File: src/rtl/sram_arbiter_pkg.sv
// Shared definitions for the two-port SRAM arbiter: FSM state encoding and port indices.
// Latency: n/a (constants and a decode helper only).
// Backpressure: n/a.
package sram_arbiter_pkg;

   // FSM state encoding; kept as plain constants so legacy tools see fixed codes.
   localparam logic [1:0] ST_IDLE   = 2'd0;
   localparam logic [1:0] ST_GRANT0 = 2'd1;
   localparam logic [1:0] ST_GRANT1 = 2'd2;

   // Requester indices, also the encoding of the remembered last owner.
   localparam logic PORT0 = 1'b0;
   localparam logic PORT1 = 1'b1;

   // One-hot controller owner for a given state (00 when idle).
   function automatic logic [1:0] state_to_grant(input logic [1:0] st);
      logic [1:0] g;
      g = 2'b00;
      if (st == ST_GRANT0) g = 2'b01;
      if (st == ST_GRANT1) g = 2'b10;
      return g;
   endfunction

endpackage

File: src/rtl/rr_pick2.sv
// Two-way tie-break: picks the winning port index from a 2-bit request vector.
// Latency: purely combinational.
// Backpressure: none; the caller registers the decision.
//
// Ports:
//   req[1:0]  - request from port 1 / port 0
//   lastGrant - index of the port that completed most recently
//   winner    - index of the port to serve (don't-care when req == 00)
module rr_pick2
   import sram_arbiter_pkg::*;
#(
   parameter int FIXED_PRIO = 0
) (
   input  logic [1:0] req,
   input  logic       lastGrant,
   output logic       winner
);

   always_comb begin
      winner = PORT0;
      case (req)
         2'b01:   winner = PORT0;
         2'b10:   winner = PORT1;
         // Contention: fixed mode always favours port 0, otherwise serve the
         // port that did not go last.
         2'b11:   winner = (FIXED_PRIO != 0) ? PORT0 : ~lastGrant;
         default: winner = PORT0;
      endcase
   end

endmodule

File: src/rtl/sram_arbiter.sv
// Arbitrates two requesters (MEM-stage data, fetch) onto one SRAM controller.
// Latency: one registered IDLE cycle to grant, then held until memReady; one IDLE cycle between grants.
// Backpressure: readyK low while port K requests and its transaction has not completed.
//
// Ports:
//   clk, rst                      - clock, asynchronous active-low reset
//   wrEnK, rdEnK, addressK,
//   writeDataK                    - port K request (K = 0, 1)
//   readDataK, readyK             - port K load data and ready/stall
//   memWrEn, memRdEn, memAddress,
//   memWriteData                  - latched request towards the SRAM controller
//   memReadData, memReady         - controller response (memReady pulses at completion)
//   grant, busy                   - one-hot current owner, and owner != none
module sram_arbiter
   import sram_arbiter_pkg::*;
#(
   parameter int FIXED_PRIO = 0
) (
   input  logic        clk,
   input  logic        rst,
   input  logic        wrEn0,
   input  logic        rdEn0,
   input  logic [31:0] address0,
   input  logic [31:0] writeData0,
   output logic [31:0] readData0,
   output logic        ready0,
   input  logic        wrEn1,
   input  logic        rdEn1,
   input  logic [31:0] address1,
   input  logic [31:0] writeData1,
   output logic [31:0] readData1,
   output logic        ready1,
   output logic        memWrEn,
   output logic        memRdEn,
   output logic [31:0] memAddress,
   output logic [31:0] memWriteData,
   input  logic [31:0] memReadData,
   input  logic        memReady,
   output logic [1:0]  grant,
   output logic        busy
);

   logic [1:0]  state;
   logic        last_grant;
   logic        lat_wr;
   logic [31:0] lat_addr;
   logic [31:0] lat_wdata;
   logic [31:0] rdata_reg0;
   logic [31:0] rdata_reg1;

   logic        req0;
   logic        req1;
   logic        winner;
   logic        granted;
   logic        done0;
   logic        done1;

   assign req0 = wrEn0 | rdEn0;
   assign req1 = wrEn1 | rdEn1;

   rr_pick2 #(
      .FIXED_PRIO (FIXED_PRIO)
   ) u_pick (
      .req       ({req1, req0}),
      .lastGrant (last_grant),
      .winner    (winner)
   );

   always_ff @(posedge clk or negedge rst) begin
      if (!rst) begin
         state      <= ST_IDLE;
         last_grant <= PORT1;   // so port 0 wins the first tie
         lat_wr     <= 1'b0;
         lat_addr   <= 32'd0;
         lat_wdata  <= 32'd0;
         rdata_reg0 <= 32'd0;
         rdata_reg1 <= 32'd0;
      end else begin
         case (state)
            ST_IDLE: begin
               // memReady is deliberately ignored here.
               if (req0 || req1) begin
                  state     <= (winner == PORT1) ? ST_GRANT1 : ST_GRANT0;
                  // Write takes precedence when both enables are set.
                  lat_wr    <= (winner == PORT1) ? wrEn1 : wrEn0;
                  lat_addr  <= (winner == PORT1) ? address1 : address0;
                  lat_wdata <= (winner == PORT1) ? writeData1 : writeData0;
               end
            end
            ST_GRANT0: begin
               if (memReady) begin
                  state      <= ST_IDLE;
                  last_grant <= PORT0;
                  if (!lat_wr) rdata_reg0 <= memReadData;
               end
            end
            ST_GRANT1: begin
               if (memReady) begin
                  state      <= ST_IDLE;
                  last_grant <= PORT1;
                  if (!lat_wr) rdata_reg1 <= memReadData;
               end
            end
            default: state <= ST_IDLE;
         endcase
      end
   end

   // Controller side drives only from the latches, so requester changes
   // (including dropping the request) cannot disturb an issued transaction.
   assign granted      = (state == ST_GRANT0) || (state == ST_GRANT1);
   assign memWrEn      = granted &  lat_wr;
   assign memRdEn      = granted & ~lat_wr;
   assign memAddress   = lat_addr;
   assign memWriteData = lat_wdata;

   assign grant = state_to_grant(state);
   assign busy  = |grant;

   // Completion cycle forwards the controller data straight through.
   assign done0 = (state == ST_GRANT0) && memReady;
   assign done1 = (state == ST_GRANT1) && memReady;

   assign ready0    = done0 | ~req0;
   assign ready1    = done1 | ~req1;
   assign readData0 = done0 ? memReadData : rdata_reg0;
   assign readData1 = done1 ? memReadData : rdata_reg1;

endmodule

File: config.mk
export PLATFORM = ihp-sg13g2
export DESIGN_NAME = sram_arbiter
export DESIGN_NICKNAME = d
export VERILOG_FILES = /design/src/rtl/sram_arbiter_pkg.sv /design/src/rtl/rr_pick2.sv /design/src/rtl/sram_arbiter.sv
export SDC_FILE = /design/constraint.sdc
export NUM_CORES = 1
export LEC_CHECK = 0
export CAP_MARGIN = 20
export CELL_PAD_IN_SITES_DETAIL_PLACEMENT = 0
export CELL_PAD_IN_SITES_GLOBAL_PLACEMENT = 1
export CORE_UTILIZATION = 51
export DETAILED_ROUTE_END_ITERATION = 10
export DONT_BUFFER_PORTS = 1
export PLACE_DENSITY_LB_ADDON = 0.25
export SETUP_SLACK_MARGIN = 0.15
export SLEW_MARGIN = 40
export SYNTH_ARGS = -nofsm -noshare
export SYNTH_HDL_FRONTEND = slang
export SYNTH_SLANG_ARGS = --single-unit
File: constraint.sdc
create_clock -name clk -period 1.2 [get_ports clk]
set_input_delay 0.06 -clock clk [delete_from_list [all_inputs] [get_ports clk]]
set_output_delay 0.06 -clock clk [all_outputs]
set_load 0.01 [all_outputs]
# [After elaboration in Yosys (flattened, before gate mapping)]
# Index checks and enable logic that the tools add are counted.
[word_totals] inputBits=167 reg_bits=132 elab_cells=53 out_inout_bits=135
[op_classes] reduce_logical=13 n_eq_ne=8 bitwise_logic=10 mux=15
[ops] cell="32-bit two-way mux" n=4
[ops] cell="3-bit AND reduction" n=3
[ops] cell="2-bit two-way mux" n=4
[ops] cell="2-bit == test (second input constant)" n=3
[ops] cell="2-bit inequality test (second input constant)" n=3
[ops] cell="1-bit two-way mux" n=4
[ops] cell="1-bit NOT" n=4
[ops] cell="1-bit bitwise OR" n=4
[ops] cell="1-bit one-hot mux with 2 select lines" n=2
[ops] cell="2-bit one-hot mux with 2 select lines" n=1
[ops] cell="2-bit AND reduction" n=2
[ops] cell="2-bit OR reduction" n=2
[ops] cell="1-bit AND" n=2
[ops] cell="2-bit by 1-bit == test with 1-bit output (second input constant)" n=1
[ops] cell="1-bit logical AND" n=2
[ops] cell="2-bit zero test" n=1
[ops] cell="1-bit logical OR" n=2
[ops] cell="2-bit by 1-bit inequality test with 1-bit output (second input constant)" n=1
[ops] cell="2-bit nonzero test" n=1

# [Longest topological paths before layout]
# Gate-level depths: netlist of the first run.
[logic_depth] ltp_word=6 depth_mapped=8 mapped_depth_nobuf=4

# [Cells and area by module]
# Synthesis of the first run repeated with hierarchy kept, for this count alone.
[unflattened] hier_cells=451 area_unflattened_um2=12171.0
[by_module_without_submodules] module="sram_arbiter" cells_each=449 n_inst=1 area_per_inst_um2=12149.2 seq_area_each_um2=6466.5
[by_module_without_submodules] module="rr_pick2" cells_each=2 n_inst=1 area_per_inst_um2=21.8 seq_area_each_um2=0.0

# [Worst setup path after synthesis of the first run]
# OpenSTA, ideal clock, no wires.
[synth_path] path_kind="flip-flop to flip-flop" from="register state[1]" to="register rdata_reg1[10]" path_stages_with_launch=6 arrival_ns=0.851 setup_time_ns=0.122 path_buffers=2 t_required_ns=1.078 period_less_slack_ns=0.973 path_slack_ns=0.227 path_cell_list="dfrbpq_1 -> nor2b_2 -> and2_1 -> buf_2 -> buf_4 -> mux2_1"
[synth_via] elab_chain_len=2
[synth_lines] item="start: declaration" line_no="sram_arbiter.sv:43" text="logic [1:0] state;"
[synth_lines] item="start signal: assignment" line_no="sram_arbiter.sv:83" text="state <= (winner == PORT1) ? ST_GRANT1 : ST_GRANT0;"
[synth_lines] item="2-bit == test" line_no="sram_arbiter.sv:79" text="case (state)"
[synth_lines] item="3-bit AND reduction (no line)"
[synth_lines] item="end signal: assignment" line_no="sram_arbiter.sv:101" text="if (!lat_wr) rdata_reg1 <= memReadData;"
[synth_lines] item="end: declaration" line_no="sram_arbiter.sv:49" text="logic [31:0] rdata_reg1;"
# No other way between the ends.
# A chain may end at the register's enable or synchronous reset.

# [Worst setup path in the final report of the first run]
[layout_path] from="register state[1]" to="output readData1[1]"
[layout_via] elab_chain_len=3
[layout_lines] item="2-bit == test" line_no="sram_arbiter.sv:122" text="assign done1 = (state == ST_GRANT1) && memReady;"
[layout_lines] item="1-bit logical AND" line_no="sram_arbiter.sv:122"
[layout_lines] item="32-bit two-way mux" line_no="sram_arbiter.sv:127" text="assign readData1 = done1 ? memReadData : rdata_reg1;"
[layout_lines] item="end: declaration" line_no="sram_arbiter.sv:31" text="output logic [31:0] readData1,"
# No other way between the ends.

==> impl_metrics.ini, run 1 <==
[critical_path]
r2r_cells = 7
setup.worst_path.class = flop to output port
r2r_end = memAddress[13]
cpMaxStageDelayCell = dfrbpq_2
cp.buffers_inverters = 2
required_ns = 1.14
max_stage_delay_ns = 0.19
path_common_cell = buf_16
regToRegSetupSlack_ns = 0.06
cp-startpoint = state[1]
crit_fanout = 8
r2r-start = last_grant
end_kind = output port
cp-start-kind = flop
critPathTopFamily = simple AND/OR/NAND/NOR gates
crit_arrival_ns = 1.13
path_cells = nor2b_2, nand2_2, buf_16, buf_16, mux2_1

[grt]
grt_pass1_wl_um = 40300
antenna_found_initial = 0
grtUsageTotal_pct = 10.2
grt_overflow = 0
grt_max_degree = 133
grt_pass1_vias = 4813

[synthesis]
ys_ff_latch = 132
synth_cells = 450
ys_warn_count = 1
syn_area_um2 = 12100
ys_seq_area_share_pct = 53.4
synth_nets = 617
syn_area_per_cell_um2 = 26.9
synth.distinct_cells = 19

[timing]
holdWs_ns = -0.192
fin_crit_sh_pct = 99.6
hold_viol = 132
setup_viol = 0
skew_ns = 0.00445
worstMarginPinSlew_ns = 0.174
period_minus_slack_ns = 1.19
grt_setup_unrepaired = yes
tns_ns = 0
slew_headroom_pct = 93.1
setup_slack_ns = 0.00514
drv_slew = 0
drv_fanout = 1
clock.fmax_mhz = 837

[placement]
pre_cts_slack_ns = 0.0190
portBuffers = 0
dpl_cell_area_um2 = 12100
routabilityCongestion = 0.643
post-dp-hpwl_um = 18700

[cts]
cts_made_buffers = 49
clock_latency_ns = 0.37
cts_tree = done
clockBufferDepth = 3
clk_pin_slew_worst_paths_ns = 0.02
cts.sinks = 132
root_buffer = buf_8
cts_max_level = 5

[routing]
wl_metal2_um = 17100
postRouteAntennaNets = 0
drc_errors = 0
firstDrtPassIters = 4
via_per_inst = 6.67
wl_metal3_um = 13300
wl_um = 31400
via_count = 4804
first_iter_violations = 298
dr_wl_metal4_um = 952
routedWlPerCell_um = 43.6

[floorplanning]
taps = 0
start_util_pct = 52.1
core_area_um2 = 23200
pin_count = 302
die_h_um = 189
num_rows = 40
die_area_um2 = 35700
die_width_um = 189

[finish]
layout_common_cells = mux2_1, dlygate4sd3_1, dfrbpq_1
area_delta_synth_final_pct = 45.1
layout_commonest_cell = mux2_1
final_area_um2 = 17600
drive_gt1_share_pct = 21.0
finish.utilization_pct = 75.6
diodes = 0
final_nets = 885

[run_status]
status = finished, violations left
violations = negative hold slack, max-fanout violations

[power]
p_leak_nw = 594
vdd_ir_drop_max_mv = 11.5
p_per_area_nw_per_um2 = 1290

[flow_run]
drv_cap = 0

[hold_path]
min-delay-path-class = input port to asynchronous set/reset pin
what timing repair did:
item,in CTS,in global routing
pin swaps,5,3
hold endpoints to repair,241,157
setup buffers,15,18
resized for setup,55,63
hold buffers,108,58
setup endpoints to repair,132,150
metrics by stage:
step	cells	power (mW)
global route	720	23.5
detailed placement	468	15.5
global placement	468	15.4
floorplan	450	14.5
CTS	644	21.7
finish	720	22.7
cell usage after synthesis:
master,instances,area share [%]
o21ai_1,2,0.15
buf_8,6,1.2
nor2b_1,2,0.15
and2_1,2,0.15
dfrbpq_1,132,53
buf_2,8,0.60
or3_1,1,0.10
nand2_1,6,0.36
buf_16,7,2.6
a21oi_1,4,0.30
or2_1,2,0.15
nor2_1,3,0.18
mux2_1,253,38
nand2b_1,2,0.15
buf_4,11,1.3
nor2b_2,2,0.21
nand2_2,1,0.090
mux2_2,5,0.82
nor3_2,1,0.13
cells by family (layout without fill, tap and decap cells):
logic type | count (synthesis) | in the layout | share of synthesized area (%)
simple gates | 22 | 22 | 1.68
flops | 132 | 132 | 53.4
compound gates | 6 | 6 | 0.450
buf+inv | 32 | 302 | 5.71
mux | 258 | 258 | 38.7
sequential cells by signal (all words and copies together) (netlist names):
name          count
rdata_reg0       32
state             2
rdata_reg1       32
lat_wr            1
memAddress       32
memWriteData     32
last_grant        1
how the worst max path moves through the flow:
stage               cells past startpoint               end  slack [ns]
finish                                  5      readData1[1]       0.005
global route                            5     readData0[16]       -0.07
CTS                                     5     readData1[12]       -0.01
detailed placement                      5  memWriteData[29]        0.02
global placement                        5  memWriteData[29]        0.07
floorplan                               5    rdata_reg1[10]        0.23
final cells by class:
type | count | area [um^2]
clock buffer | 49 | 1500
clock inverter | 4 | 21.8
fill | 737 | 5660
multi-input combinational | 286 | 5010
sequential | 132 | 6470
timing repair buffer | 249 | 4570
layer usage:
layer / GRT usage, % / share of wire, %
Metal3: 16.1 / 42
Metal4: 0.225 / 3.0
Metal5: 0 / 0
Metal2: 25.8 / 55
report_power, final:
group / internal, mW / total (mW) / switching (mW)
clock: 3.95 / 5.60 / 1.64
combinational: 4.46 / 6.81 / 2.35
sequential: 9.02 / 10.3 / 1.24
total: 17.4 / 22.7 / 5.23
No activity file was read; power rests on OpenSTA's default activity.
==> inputs of run 2 (changes only) <==
- REMOVE_ABC_BUFFERS: unset -> 1
==> run 2 against run 1 <==
The flow finishes with violations (negative hold slack, max-fanout violations, negative setup slack). Utilization up 0.39 points. Register-to-register slack got worse by 0.12 ns. Sequential cell count did not move. Total power is 2.1% higher.
==> impl_metrics.ini, run 2 (synthesized netlist as in run 1, its figures left out) <==
[routing]
wl_metal3_um = 14800
wl_metal2_um = 17600
via_per_inst = 6.80
wl_um = 33600
routedWlPerCell_um = 46.7
drc_errors = 0
firstDrtPassIters = 4
postRouteAntennaNets = 0
dr_wl_metal4_um = 1160
via_count = 4899
first_iter_violations = 278

[cts]
root_buffer = buf_8
clk_pin_slew_worst_paths_ns = 0.02
cts_tree = done
clockBufferDepth = 3
clock_latency_ns = 0.37
cts.sinks = 132
cts_made_buffers = 49
cts_max_level = 5

[floorplanning]
num_rows = 40
core_area_um2 = 23200
die_area_um2 = 35700
die_h_um = 189
start_util_pct = 52.1
die_width_um = 189
taps = 0
pin_count = 302

[timing]
setup_slack_ns = -0.0611
hold_viol = 132
fin_crit_sh_pct = 105
skew_ns = 0.00569
grt_setup_unrepaired = yes
clock.fmax_mhz = 793
tns_ns = -0.178
drv_fanout = 1
holdWs_ns = -0.195
setup_viol = 18
slew_headroom_pct = 91.1
drv_slew = 0
worstMarginPinSlew_ns = 0.224
period_minus_slack_ns = 1.26

[finish]
drive_gt1_share_pct = 20.8
final_nets = 885
layout_commonest_cell = mux2_1
n_fill_cell = 719
layout_common_cells = mux2_1, dlygate4sd3_1, dfrbpq_1
diodes = 0
area_delta_synth_final_pct = 45.9
final_cells = 720

[grt]
grtUsageTotal_pct = 10.8
grt_max_degree = 133
antenna_found_initial = 0
grt_pass1_wl_um = 42400
grt_overflow = 0
grt_pass1_vias = 4946

[critical_path]
cp-start-kind = flop
end_kind = flop
required_ns = 1.43
crit_fanout = 6
cp-startpoint = last_grant
crit_arrival_ns = 1.49
setup.worst_path.class = flop to flop
r2r-start = last_grant

[placement]
post-dp-hpwl_um = 18900
portBuffers = 0
routabilityCongestion = 0.671
placedCellCount = 470

[power]
vdd_ir_drop_max_mv = 30.3
power_mw = 23.1
p_per_area_nw_per_um2 = 1310
p_leak_nw = 594

[run_status]
violations = negative hold slack, max-fanout violations, negative setup slack
status = finished, violations left

[flow_run]
drv_cap = 0

[hold_path]
min-delay-path-class = input port to asynchronous set/reset pin
run 2: cell count changes in the layout (fill, tap and decap cells not counted), sizes merged:
cell         delta
buf             +1
dlygate4sd3     -1
run 2: through the flow:
| stage | util, % | area (um^2) | setup WS [ns] |
|---|---|---|---|
| floorplan | - | 11400 | -2.10 |
| global placement | 51.9 | 12100 | -0.130 |
| global route | 76.0 | 17700 | -0.107 |
| finish | 76.0 | 17700 | -0.0611 |
| CTS | 70.5 | 16400 | -0.0273 |
| detailed placement | 51.9 | 12100 | -0.153 |
run 2: power breakdown:
group	switching [mW]	internal, mW	total (mW)
clock	1.69	3.96	5.65
combinational	2.51	4.62	7.13
sequential	1.34	9.02	10.4
total	5.54	17.6	23.1
run 2: critical path, stage by stage (launching register included):
cell and delay (ns):
dfrbpq_1 0.17, o21ai_1 0.16, buf_8 0.13, buf_8 0.08, buf_16 0.07, buf_16 0.08, buf_16 0.07, mux2_1 0.18
mux2_1 0.17
run 2: area by class of cell:
type                            count  area, um^2  share of cell area [%]
Clock buffer                       49        1500                    8.52
Timing Repair Buffer              249        4660                    26.4
Clock inverter                      4        21.8                   0.123
Sequential cell                   132        6470                    36.6
Multi-Input combinational cell    286        5000                    28.3
run 2: metal layers:
layer	GRT usage [%]	up-vias	part of all wire, %
Metal1	-	2286	-
Metal2	27.0	2464	52
Metal3	17.3	145	44
Metal4	0.0874	4	3.5
Metal5	0	-	0.033
run 2: timing repair:
item                                    in CTS  in global routing
resized for setup                          113                 31
hold buffers                               109                 56
pin swaps                                    4                  1
endpoints found under the hold margin      263                130
setup buffers                               20                 12
endpoints found under the setup margin     166                189
run 2: worst paths after layout:
path | slack [ns] | cells past startpoint | end
setup / recovery | -0.06 | 8 | memWriteData[14]
hold / removal | -0.20 | 0 | memAddress[4]
setup reg to reg | -0.06 | 8 | memWriteData[14]
hold reg to reg | 0.31 | 1 | rdata_reg1[25]
max in group asynchronous | 1.28 | 0 | rdata_reg0[26]
min in group clk | 0.01 | 5 | state[0]
==> inputs of run 3 (changes only) <==
- SKIP_CTS_REPAIR_TIMING: unset -> 1
- SYNTH_HIERARCHICAL: unset -> 1
==> run 3 against run 2 <==
The flow still finishes with violations (negative hold slack, max-fanout violations, negative setup slack). Non-clock buffer count down 53. Clock skew up 0.0075 ns. Worst setup slack worse by 0.014 ns. Synthesized area up 0.54%. Sequential cell count unchanged. Synthesized cell count up 0.22%. Total power down 2.5%. Via count down 11%. Worst hold slack about the same. Critical path depth up 4. Largest cell class unchanged.
==> impl_metrics.ini, run 3 <==
[routing]
routedWlPerCell_um = 43.2
postRouteAntennaNets = 0
first_iter_violations = 228
wl_metal3_um = 13700
firstDrtPassIters = 4
via_per_inst = 6.51
drc_errors = 0
wl_metal2_um = 14800
via_count = 4345
wl_um = 28800
dr_wl_metal4_um = 293

[power]
vdd_ir_drop_max_mv = 12.0
p_leak_nw = 629
p_per_area_nw_per_um2 = 1350
power_mw = 22.6

[finish]
drive_gt1_share_pct = 21.9
n_fill_cell = 825
area_delta_synth_final_pct = 37.1
final_area_um2 = 16700
layout_common_cells = mux2_1, dfrbpq_1, dlygate4sd3_1
diodes = 0
finish.utilization_pct = 71.6
final_cells = 667
layout_commonest_cell = mux2_1
final_nets = 832

[synthesis]
synth.distinct_cells = 25
ys_seq_area_share_pct = 53.1
synth.most_common_cell = mux2_1
synthFlopType = dfrbpq_1
ys_ff_latch = 132
synth_area_leaders = dfrbpq_1, mux2_1, buf_8
netlist.area_leader.share_pct = 53.1
syn_area_per_cell_um2 = 27.0
synth_cells = 451
yosys-top-cells-count = mux2_1, dfrbpq_1, buf_8
syn_area_um2 = 12200
synth_largest_area_cell = dfrbpq_1
ys_warn_count = 4

[timing]
period_minus_slack_ns = 1.28
fin_crit_sh_pct = 106
setup_slack_ns = -0.0750
setup_viol = 65
drv_fanout = 1
slew_headroom_pct = 92.2
clock.fmax_mhz = 784
hold_viol = 184
holdWs_ns = -0.195
grt_setup_unrepaired = yes
drv_slew = 0
skew_ns = 0.0131
worstMarginPinSlew_ns = 0.195

[placement]
routabilityCongestion = 0.649
dpl_cell_area_um2 = 12500
post-dp-hpwl_um = 18800
placedCellCount = 472
portBuffers = 0

[floorplanning]
die_width_um = 189
num_rows = 40
start_util_pct = 52.2
die_area_um2 = 35900
die_h_um = 189
taps = 0
core_area_um2 = 23300
pin_count = 302

[cts]
clk_pin_slew_worst_paths_ns = 0.03
root_buffer = buf_8
cts_tree = done
clock_latency_ns = 0.37
cts_max_level = 5
cts.sinks = 132
clockBufferDepth = 3
cts_made_buffers = 49

[hold_path]
min-delay-path-class = input port to asynchronous set/reset pin

[critical_path]
critPathTopFamily = buffers and inverters
path_cells = inv_2, a21oi_2, buf_8, buf_16, buf_16, buf_16, buf_16, buf_16, buf_16, buf_1, mux2_1, mux2_1
path_common_cell = buf_16
required_ns = 1.45
cp-start-kind = flop
cpMaxStageDelayCell = dfrbpq_2
end_kind = flop
max_stage_delay_ns = 0.18
crit_fanout = 8
cp.buffers_inverters = 9
setup.worst_path.class = flop to flop
crit_arrival_ns = 1.53

[run_status]
violations = negative hold slack, max-fanout violations, negative setup slack
status = finished, violations left

[flow_run]
drv_cap = 0

[grt]
grt_overflow = 0
grt_pass1_vias = 4364
grt_pass1_wl_um = 35100
grt_max_degree = 133
antenna_found_initial = 0
grtUsageTotal_pct = 8.93
-- run 3: where the power goes --
part / internal, mW / switching (mW) / total (mW)
combinational: 4.46 / 2.28 / 6.74
clock: 3.95 / 1.59 / 5.54
sequential: 9.04 / 1.25 / 10.3
total: 17.4 / 5.12 / 22.6
-- run 3: worst paths after layout --
kind / startpoint / endpoint / slack, ns / cells after the start
max reg2reg: last_grant / memWriteData[8] / -0.08 / 12
max in group asynchronous: rst / memWriteData[24] / 1.26 / 0
min: rst / memWriteData[22] / -0.20 / 0
min reg2reg: rdata_reg0[5] / rdata_reg0[5] / 0.32 / 1
min in group clk: address0[31] / memAddress[31] / -0.08 / 2
max: last_grant / memWriteData[8] / -0.08 / 12
-- run 3: kinds of logic after synthesis --
logic type	count (synthesis)	share of synthesized area (%)
multiplexers	258	38.6
flip-flops	132	53.1
buffers and inverters	35	6.14
AND/OR/NAND/NOR	23	1.91
AO/OA/AOI/OAI	3	0.268
-- run 3: routing by layer --
metal	vias to the layer above	global-route usage [%]	share of wire [%]
Metal1	2171	-	-
Metal2	2137	19.6	51
Metal3	37	16.3	48
Metal4	0	0	1.0
Metal5	-	0	0
-- run 3: per-stage QoR --
| stage | setup TNS, ns | worst slack (ns) |
|---|---|---|
| 2_1_floorplan | -72.42 | -0.646 |
| 3_3_place_gp | -1.93 | -0.130 |
| 3_5_place_dp | -2.65 | -0.170 |
| 4_1_cts | -13.65 | -0.294 |
| 5_1_grt | -6.34 | -0.117 |
| 6_report | -2.00 | -0.0750 |
-- run 3: final cells by class --
type / count / area (um^2) / area share, %
sequential: 132 / 6470 / 38.8
inverter: 2 / 14.5 / 0.0870
timing repair buffer: 196 / 3670 / 22.0
clock inverter: 4 / 21.8 / 0.130
clock buffer: 49 / 1500 / 9.01
multi-input combinational: 284 / 5010 / 30.0
